## src/rtl/weather_frame_tx.sv

```systemverilog
// Serial transmitter for the weather-sensor link: captures temperature, humidity and wind
// codes and shifts them out MSB first as TEMP,SEP0,HUM,SEP1,WIND,SEP2 on the one-bit line x.
module weather_frame_tx #(
  parameter int   CODE_W     = 3,
  parameter int   SEP_W      = 2,
  parameter logic IDLE_LEVEL = 1'b0
) (
  input  logic              CLK,
  input  logic              Reset,
  input  logic              start,
  input  logic [CODE_W-1:0] temp,
  input  logic [CODE_W-1:0] hum,
  input  logic [CODE_W-1:0] wind,
  output logic              ready,
  output logic              x,
  output logic              bit_valid,
  output logic              frame_done
);

  localparam int MAX_W = (CODE_W > SEP_W) ? CODE_W : SEP_W;
  localparam int CNT_W = (MAX_W > 1) ? $clog2(MAX_W) : 1;

  localparam logic [CNT_W-1:0] CODE_LAST = CNT_W'(CODE_W - 1);
  localparam logic [CNT_W-1:0] SEP_LAST  = CNT_W'(SEP_W - 1);
  localparam logic [CNT_W-1:0] CNT_ZERO  = {CNT_W{1'b0}};
  localparam logic [CNT_W-1:0] CNT_ONE   = CNT_W'(1);

  // Separator n carries the field index n, truncated to the separator width.
  localparam logic [SEP_W-1:0] SEP0_VAL = SEP_W'(0);
  localparam logic [SEP_W-1:0] SEP1_VAL = SEP_W'(1);
  localparam logic [SEP_W-1:0] SEP2_VAL = SEP_W'(2);

  typedef enum logic [2:0] {
    S_IDLE = 3'd0,
    S_TEMP = 3'd1,
    S_SEP0 = 3'd2,
    S_HUM  = 3'd3,
    S_SEP1 = 3'd4,
    S_WIND = 3'd5,
    S_SEP2 = 3'd6
  } state_t;

  state_t            r_state;
  logic [CNT_W-1:0]  r_cnt;
  logic [CODE_W-1:0] r_temp;
  logic [CODE_W-1:0] r_hum;
  logic [CODE_W-1:0] r_wind;
  logic              r_ready;
  logic              r_x;
  logic              r_bit_valid;
  logic              r_frame_done;

  state_t            w_state_nx;
  logic [CNT_W-1:0]  w_cnt_nx;
  logic              w_accept;
  logic              w_field_end;
  logic [CODE_W-1:0] w_temp_nx;
  logic [CODE_W-1:0] w_hum_nx;
  logic [CODE_W-1:0] w_wind_nx;
  logic [CODE_W-1:0] w_temp_sh;
  logic [CODE_W-1:0] w_hum_sh;
  logic [CODE_W-1:0] w_wind_sh;
  logic [SEP_W-1:0]  w_sep0_sh;
  logic [SEP_W-1:0]  w_sep1_sh;
  logic [SEP_W-1:0]  w_sep2_sh;
  logic              w_x_nx;
  logic              w_bit_valid_nx;
  logic              w_frame_done_nx;
  logic              w_ready_nx;

  assign w_accept    = start & r_ready;
  assign w_field_end = (r_cnt == CNT_ZERO);

  // Codes are latched only on acceptance, so later input changes cannot disturb the frame.
  assign w_temp_nx = w_accept ? temp : r_temp;
  assign w_hum_nx  = w_accept ? hum  : r_hum;
  assign w_wind_nx = w_accept ? wind : r_wind;

  assign w_temp_sh = w_temp_nx >> w_cnt_nx;
  assign w_hum_sh  = w_hum_nx  >> w_cnt_nx;
  assign w_wind_sh = w_wind_nx >> w_cnt_nx;
  assign w_sep0_sh = SEP0_VAL  >> w_cnt_nx;
  assign w_sep1_sh = SEP1_VAL  >> w_cnt_nx;
  assign w_sep2_sh = SEP2_VAL  >> w_cnt_nx;

  // Next state and per-field bit counter.
  always_comb begin
    w_state_nx = r_state;
    w_cnt_nx   = r_cnt - CNT_ONE;
    case (r_state)
      S_IDLE: begin
        if (w_accept) begin
          w_state_nx = S_TEMP;
          w_cnt_nx   = CODE_LAST;
        end else begin
          w_state_nx = S_IDLE;
          w_cnt_nx   = CNT_ZERO;
        end
      end
      S_TEMP: begin
        if (w_field_end) begin
          w_state_nx = S_SEP0;
          w_cnt_nx   = SEP_LAST;
        end else begin
          w_cnt_nx   = r_cnt - CNT_ONE;
        end
      end
      S_SEP0: begin
        if (w_field_end) begin
          w_state_nx = S_HUM;
          w_cnt_nx   = CODE_LAST;
        end else begin
          w_cnt_nx   = r_cnt - CNT_ONE;
        end
      end
      S_HUM: begin
        if (w_field_end) begin
          w_state_nx = S_SEP1;
          w_cnt_nx   = SEP_LAST;
        end else begin
          w_cnt_nx   = r_cnt - CNT_ONE;
        end
      end
      S_SEP1: begin
        if (w_field_end) begin
          w_state_nx = S_WIND;
          w_cnt_nx   = CODE_LAST;
        end else begin
          w_cnt_nx   = r_cnt - CNT_ONE;
        end
      end
      S_WIND: begin
        if (w_field_end) begin
          w_state_nx = S_SEP2;
          w_cnt_nx   = SEP_LAST;
        end else begin
          w_cnt_nx   = r_cnt - CNT_ONE;
        end
      end
      S_SEP2: begin
        // A start taken on the last separator bit chains straight into the next TEMP field.
        if (w_field_end && w_accept) begin
          w_state_nx = S_TEMP;
          w_cnt_nx   = CODE_LAST;
        end else if (w_field_end) begin
          w_state_nx = S_IDLE;
          w_cnt_nx   = CNT_ZERO;
        end else begin
          w_cnt_nx   = r_cnt - CNT_ONE;
        end
      end
      default: begin
        w_state_nx = S_IDLE;
        w_cnt_nx   = CNT_ZERO;
      end
    endcase
  end

  // Output values for the coming cycle, derived from where the FSM is headed.
  always_comb begin
    w_x_nx = IDLE_LEVEL;
    case (w_state_nx)
      S_IDLE:  w_x_nx = IDLE_LEVEL;
      S_TEMP:  w_x_nx = w_temp_sh[0];
      S_SEP0:  w_x_nx = w_sep0_sh[0];
      S_HUM:   w_x_nx = w_hum_sh[0];
      S_SEP1:  w_x_nx = w_sep1_sh[0];
      S_WIND:  w_x_nx = w_wind_sh[0];
      S_SEP2:  w_x_nx = w_sep2_sh[0];
      default: w_x_nx = IDLE_LEVEL;
    endcase
    w_bit_valid_nx  = (w_state_nx != S_IDLE);
    w_frame_done_nx = (w_state_nx == S_SEP2) && (w_cnt_nx == CNT_ZERO);
    w_ready_nx      = (w_state_nx == S_IDLE) || w_frame_done_nx;
  end

  // State, capture and output registers; reset abandons any frame in flight.
  always_ff @(posedge CLK) begin
    if (!Reset) begin
      r_state      <= S_IDLE;
      r_cnt        <= CNT_ZERO;
      r_temp       <= {CODE_W{1'b0}};
      r_hum        <= {CODE_W{1'b0}};
      r_wind       <= {CODE_W{1'b0}};
      r_x          <= IDLE_LEVEL;
      r_bit_valid  <= 1'b0;
      r_frame_done <= 1'b0;
      r_ready      <= 1'b1;
    end else begin
      r_state      <= w_state_nx;
      r_cnt        <= w_cnt_nx;
      r_temp       <= w_temp_nx;
      r_hum        <= w_hum_nx;
      r_wind       <= w_wind_nx;
      r_x          <= w_x_nx;
      r_bit_valid  <= w_bit_valid_nx;
      r_frame_done <= w_frame_done_nx;
      r_ready      <= w_ready_nx;
    end
  end

  assign ready      = r_ready;
  assign x          = r_x;
  assign bit_valid  = r_bit_valid;
  assign frame_done = r_frame_done;

endmodule

```

## config.mk

```make
export PLATFORM = asap7
export DESIGN_NAME = weather_frame_tx
export DESIGN_NICKNAME = d
export VERILOG_FILES = /design/src/rtl/weather_frame_tx.sv
export SDC_FILE = /design/constraint.sdc
export NUM_CORES = 1
export LEC_CHECK = 0
export ABC_CLOCK_PERIOD_IN_PS = 250
export BUFFER_PORTS_ARGS = -buffer_cell BUFx3_ASAP7_75t_R
export CAP_MARGIN = 20
export CORE_ASPECT_RATIO = 1.2
export CORE_MARGIN = 1.2
export CORE_UTILIZATION = 46
export CORNER = TC
export CTS_BUF_LIST = BUFx8_ASAP7_75t_R BUFx16f_ASAP7_75t_R
export CTS_CLUSTER_DIAMETER = 5
export DETAILED_ROUTE_END_ITERATION = 12
export HOLD_SLACK_MARGIN = 8.0
export PLACE_DENSITY = 0.79
export SYNTH_ARGS = -nofsm -noshare
export SYNTH_HDL_FRONTEND = slang
export SYNTH_SLANG_ARGS = --single-unit
```

## constraint.sdc

```tcl
# times in ps, capacitances in fF
create_clock -name CLK -period 250 [get_ports CLK]
set_clock_uncertainty 15 [all_clocks]
set_input_delay 12.5 -clock CLK [delete_from_list [all_inputs] [get_ports CLK]]
set_output_delay 12.5 -clock CLK [all_outputs]
set_load 0.5 [all_outputs]
```

==> run_results.csv, run 1 <==
group,metric,value,unit
die,fp.dieH,8.76,µm
logic_synthesis,yosysUniqueCellTypes,28,
hold_path,min_path_type,"input pin to flip-flop",
sta,fin_crit,257,ps
logic_synthesis,ys_warn_count,1,
global_route,grt_pass1_wl,503,µm
clock_tree,cts.sinks,18,
place,place_hpwl,216,µm
detailed_routing,drt_iter0_markers,36,
detailed_routing,wl_per_cell,1.36,µm
clock_tree,cts_tree,"done",
sta,fin_crit_sh,103,%
logic_synthesis,syn_inst,131,
clock_tree,htreeDepth,1,
place,pre_cts_ws,-12.1,ps
global_route,grt-ovfl-total,0,
sta,setup_ws,-6.67,ps
worst_setup_path,reg2reg_slack,-7,ps
global_route,use_m2,11.7,%
logic_synthesis,syn_nets,143,
global_route,track_usage,5.66,%
logic_synthesis,syn_area,15.5,µm²
global_route,grt_util_m3,12.4,%
pwr,power_leakage,20.2,nW
pwr,combPwrFrac,54.0,%
worst_setup_path,crit_path_start_kind,"flip-flop",
cells_and_area,syn_to_final_growth,34.0,%
die,die_width,7.70,µm
sta,worst_slew_pin_slew,64.9,ps
sta,slew_headroom,79.7,%
pwr,switching_share,31.4,%
detailed_routing,viasPerCell,5.67,
die,coreArea,31.1,µm²
worst_setup_path,worstPathRequired,275,ps
clock_tree,cts_made_buffers,3,
sta,fmaxAchievable,3.90,GHz
cells_and_area,n_fill_cell,150,
place,gp_congestion,0.472,
detailed_routing,dr.pass1.iters,4,
worst_setup_path,crit_start,"r_cnt[0]",
pwr,switchingPower,0.130,mW
worst_setup_path,path_max_fanout,4,
detailed_routing,dr_total_vias,1225,
die,num_rows,22,
sta,drv_slew,0,
logic_synthesis,synth-seq-cells,18,
global_route,grt_max_degree,12,
hold_path,hold_depth,4,
outcome,violations,"setup timing",
global_route,grt_use_m4,1.11,%
worst_setup_path,cp-end-kind,"flip-flop",
pwr,internal-power,0.285,mW
worst_setup_path,r2r_start,"r_cnt[0]",
pwr,clock_power_share,16.2,%
hold_path,hp-start,"hum[2]",
sta,setup_viol,1,
logic_synthesis,avgSynthCellArea,0.118,µm²
cells_and_area,n_antenna_cell,0,
cells_and_area,fin_nets,186,
sta,hold_viol_final,0,
flow_run,drv_cap,0,
sta,rsz0062_at_grt,"true",
worst_setup_path,arrival,282,ps
detailed_routing,final_antenna_net_count,0,
pwr,power_per_cell_area,20000,nW/µm²
pwr,peakVddDrop,0.0103,V
clock_tree,cts_max_path_buffers,2,
place,io_buffer_count,15,
pwr,power_frac_seq,29.8,%
global_route,top_usage_layer,"M3",
worst_setup_path,crit_type,"flip-flop to flip-flop",
clock_tree,cts-root-buf,"BUFx8",
detailed_routing,drc,0,
clock_tree,insertion_delay,44,ps
logic_synthesis,synth.yosys.seq_area_share,33.9,%
worst_setup_path,rr_worst_depth,6,
die,start_util,49.8,%
die,ios,16,
sta,tns,-6.67,ps
detailed_routing,routed_wirelength,293,µm
outcome,status,"complete, but fails checks",
clock_tree,clk_pin_slew,14,ps
cells_and_area,drive_gt1_share,51.2,%
die,dieArea,67.4,µm²
global_route,grt_pass1_vias,1238,
[power by group through the flow]
stage	logic (mW)	clock network, mW	registers [mW]
after CTS	0.222	0.0675	0.123
final	0.224	0.0673	0.124
after floorplan	0.156	0	0.122
after global routing	0.235	0.0694	0.125
after global placement	0.200	0	0.126
after detailed placement	0.202	0	0.127
[layer usage]
layer / vias to the layer above / wire length (µm) / share of wire, %
M4: 9 / 19 / 6.5
M3: 57 / 152 / 52
M5: 0 / 9 / 3.1
M1: 526 / - / -
M6: 0 / 0 / 0
M2: 633 / 111 / 38
M7: - / 0 / 0
[cells in the final DEF, fill, tap and decap left out, types with 3 or more instances in the layout]
| master | netlist | routed |
|---|---|---|
| NOR2x1 | 7 | 7 |
| AND3x1 | 12 | 12 |
| OA21x2 | 10 | 10 |
| NAND2x1 | 5 | 5 |
| AND2x2 | 12 | 12 |
| BUFx3 | 4 | 37 |
| DFFHQNx1 | 18 | 17 |
| BUFx2 | 5 | 8 |
| BUFx6f | 1 | 3 |
| AO221x1 | 3 | 3 |
| BUFx8 | 0 | 3 |
| INVx1 | 18 | 16 |
| AO21x1 | 17 | 17 |
[registers in the layout (all words and copies together), names as in the netlist]
name / cells
bit_valid: 1
r_temp: 3
r_cnt: 2
frame_done: 1
r_hum: 3
x: 1
r_wind: 3
ready: 1
r_state: 3
[Yosys cell counts (all sizes together)]
| cell type | n | area, µm² |
|---|---|---|
| AND5 | 1 | 0.117 |
| OAI21 | 1 | 0.117 |
| DFFHQN | 18 | 5.25 |
| AND4 | 2 | 0.204 |
| NOR2 | 7 | 0.612 |
| AO22 | 2 | 0.277 |
| OA222 | 1 | 0.175 |
| AO222 | 1 | 0.175 |
| AND2 | 12 | 1.05 |
| INV | 18 | 0.787 |
| AO32 | 1 | 0.117 |
| AOI21 | 1 | 0.117 |
| MAJ | 1 | 0.131 |
| OA211 | 2 | 0.233 |
| XOR2 | 2 | 0.321 |
| OA21 | 10 | 1.02 |
| AND3 | 12 | 1.05 |
| AO21 | 17 | 1.49 |
| OR2 | 2 | 0.262 |
| NAND2 | 6 | 0.583 |
| BUF | 10 | 0.860 |
| OR4 | 1 | 0.102 |
| AO221 | 3 | 0.437 |
[final timing paths]
path	to
setup / recovery	x
hold / removal	r_hum[2]
setup reg to reg	x
hold reg to reg	r_hum[2]
[layout make-up]
class / count / area (µm²) / area share [%]
Clock buffer: 3 / 0.525 / 2.53
Inverter: 18 / 0.816 / 3.94
Multi-Input combinational cell: 85 / 8.60 / 41.5
Sequential cell: 18 / 5.26 / 25.4
Tap cell: 44 / 1.28 / 6.18
Timing Repair Buffer: 48 / 4.26 / 20.5
[stage by stage]
| stage | cells | power (mW) | util [%] | hold WS, ps | cell area [µm²] |
|---|---|---|---|---|---|
| floorplan | 131 | 0.278 | - | -0.450 | 15.5 |
| global placement | 197 | 0.326 | 60.5 | 31.0 | 18.8 |
| detailed placement | 197 | 0.329 | 60.5 | 30.8 | 18.8 |
| CTS | 216 | 0.413 | 66.5 | 8.05 | 20.7 |
| global route | 216 | 0.429 | 66.7 | 9.93 | 20.7 |
| finish | 216 | 0.415 | 66.7 | 7.63 | 20.7 |
[worst max-delay path: stages (launching register included)]
cell and delay, ps:
DFFHQNx1 63, NAND2x2 19, OR2x6 30, AO22x2 29, AO222x2 41, AO21x1 20
OA211x2 34
[logic make-up (layout without fill, tap and decap cells)]
family	Yosys count	after routing	share of synthesized area (%)
AO/OA/AOI/OAI	39	39	26.8
XOR/XNOR	2	2	2.07
adder cells (fa/ha/maj)	1	1	0.847
buffers and inverters	28	69	10.6
flip-flops	18	18	33.9
AND/OR/NAND/NOR	43	43	25.7
[what timing repair did]
action / in CTS / in global routing
setup endpoints to repair: 1 / 1
hold buffers: 8 / 0
setup buffers: 8 / 0
cloned: 0 / 0
hold endpoints to repair: 15 / 0
pin swaps: 3 / 2
gates resized for setup: 1 / 3
No activity file was read; power rests on OpenSTA's default activity.
==> inputs of run 2 (changes only) <==
--- a/config.mk
+++ b/config.mk
@@ -10,13 +10,13 @@
 export CAP_MARGIN = 20
 export CORE_ASPECT_RATIO = 1.2
 export CORE_MARGIN = 1.2
-export CORE_UTILIZATION = 46
+export CORE_UTILIZATION = 29
 export CORNER = TC
 export CTS_BUF_LIST = BUFx8_ASAP7_75t_R BUFx16f_ASAP7_75t_R
 export CTS_CLUSTER_DIAMETER = 5
 export DETAILED_ROUTE_END_ITERATION = 12
 export HOLD_SLACK_MARGIN = 8.0
-export PLACE_DENSITY = 0.79
+export PLACE_DENSITY = 0.58
 export SYNTH_ARGS = -nofsm -noshare
 export SYNTH_HDL_FRONTEND = slang
 export SYNTH_SLANG_ARGS = --single-unit
==> run 2 against run 1 <==
Critical path type unchanged. Largest cell class unchanged. The run still ends with setup timing unresolved. Setup slack got worse by 3.4 ps. Critical endpoint unchanged. Final area increased by 2.7%. Critical path depth unchanged.
==> run_results.csv, run 2 (synthesis gave the netlist of run 1 again) <==
group,metric,value,unit
outcome,status,"complete, but fails checks",
outcome,violations,"setup timing",
die,start_util,30.0,%
pwr,power_leakage,20.0,nW
cells_and_area,syn_to_final_growth,37.6,%
clock_tree,cts-root-buf,"BUFx8",
detailed_routing,dr.pass1.iters,2,
clock_tree,cts_max_path_buffers,2,
die,ios,16,
detailed_routing,final_antenna_net_count,0,
global_route,grt-ovfl-total,0,
hold_path,min_path_type,"input pin to flip-flop",
sta,fin_crit,260,ps
place,gp_congestion,0.499,
cells_and_area,ff_latch_area,5.26,µm²
clock_tree,cts_made_buffers,3,
worst_setup_path,arrival,286,ps
sta,rsz0062_at_grt,"true",
die,num_rows,29,
sta,hold_slack,11.1,ps
worst_setup_path,crit_type,"flip-flop to flip-flop",
cells_and_area,layout_commonest_cell,"BUFx3",
pwr,peakVddDrop,0.00383,V
pwr,power_per_cell_area,20300,nW/µm²
die,dieArea,94.4,µm²
clock_tree,cts_tree,"done",
die,coreArea,51.6,µm²
sta,fmaxAchievable,3.85,GHz
detailed_routing,wl_per_cell,1.33,µm
detailed_routing,wl_m4,23,µm
detailed_routing,drt_iter0_markers,72,
clock_tree,cts.sinks,18,
global_route,grt_pass1_wl,526,µm
cells_and_area,finish.utilization,41.3,%
place,io_buffer_count,15,
global_route,grt_pass1_vias,1263,
sta,tns,-10.0,ps
place,place_hpwl,230,µm
cells_and_area,multiInputGateArea,8.60,µm²
detailed_routing,wl_m2,112,µm
worst_setup_path,cp-end-kind,"flip-flop",
detailed_routing,dr_total_vias,1264,
flow_run,drv_cap,0,
sta,fin_crit_sh,104,%
worst_setup_path,path_max_fanout,7,
cells_and_area,fin_nets,187,
sta,setup_viol,1,
worst_setup_path,worstPathRequired,276,ps
global_route,track_usage,4.30,%
clock_tree,insertion_delay,44,ps
worst_setup_path,rr_worst_depth,6,
cells_and_area,drive_gt1_share,51.1,%
clock_tree,clk_pin_slew,15,ps
cells_and_area,n_antenna_cell,0,
sta,hold_viol_final,0,
sta,slew_headroom,79.6,%
cells_and_area,n_fill_cell,268,
detailed_routing,wl_m3,159,µm
detailed_routing,routed_wirelength,308,µm
clock_tree,htreeDepth,1,
worst_setup_path,crit_path_start_kind,"flip-flop",
sta,worst_slew_pin_slew,65.3,ps
hold_path,hold_depth,4,
die,die_width,9.07,µm
detailed_routing,viasPerCell,5.45,
cells_and_area,layout_common_cells,"36 x BUFx3, 17 x INVx1, 17 x AO21x1, 17 x DFFHQNx1",
sta,setup_ws,-10.0,ps
global_route,grt_max_degree,12,
die,fp.dieH,10.4,µm
sta,drv_slew,0,
detailed_routing,drc,0,
place,placed_cell_area,19.4,µm²
cells_and_area,postLayoutCellArea,21.3,µm²
[run 2: cell count changes in the layout (fill, tap and decap cells not counted), sizes merged]
cell  previous run  this run
BUF             51        53
[run 2: path summary, 6_finish.rpt]
path | slack (ps) | start | to
worst max-delay path | -10 | r_state[0] | x
worst min-delay path | 11 | wind[0] | r_wind[0]
worst max register to register | -10 | r_state[0] | x
worst min register to register | 68 | r_temp[1] | r_temp[1]
[run 2: stage by stage]
stage	worst slack, ps	instances	power (mW)
5_1_grt	-14.0	232	0.449
3_5_place_dp	-11.9	213	0.334
3_3_place_gp	-8.27	213	0.333
4_1_cts	-8.14	232	0.433
6_report	-10.0	232	0.433
2_1_floorplan	-10.9	131	0.278
[run 2: power breakdown]
group	switching, mW	total (mW)	internal [mW]
combinational	0.0930	0.226	0.133
clock	0.0292	0.0833	0.0542
sequential	0.0121	0.124	0.112
total	0.134	0.433	0.299
[run 2: layer usage]
layer	up-vias	part of all wire (%)	track usage (%)
M2	677	36	8.61
M6	0	0	0
M1	529	-	-
M7	-	0	0
M3	45	52	9.01
M5	0	3.9	1.59
M4	13	7.5	1.61
[run 2: area by class of cell]
type,count,share of cell area [%]
Sequential cell,18,24.7
Tap cell,58,7.94
Multi-Input combinational cell,85,40.4
Clock buffer,4,3.29
Inverter,18,3.76
Timing Repair Buffer,49,19.9
[run 2: repair_timing]
action                                  CTS  global route
pin swaps                                 4             0
setup buffers                             4             0
endpoints found under the setup margin    1             2
gates resized for setup                   2             1
hold buffers                             11             0
hold endpoints to repair                 15             0
[run 2: worst max-delay path, cell delays in order (launching register included)]
cell and delay (ps):
DFFHQNx2 74, BUFx3 34, XOR2x2 35, AO32x1 25, NOR2x1 15, AO21x1 23, OA211x2 34
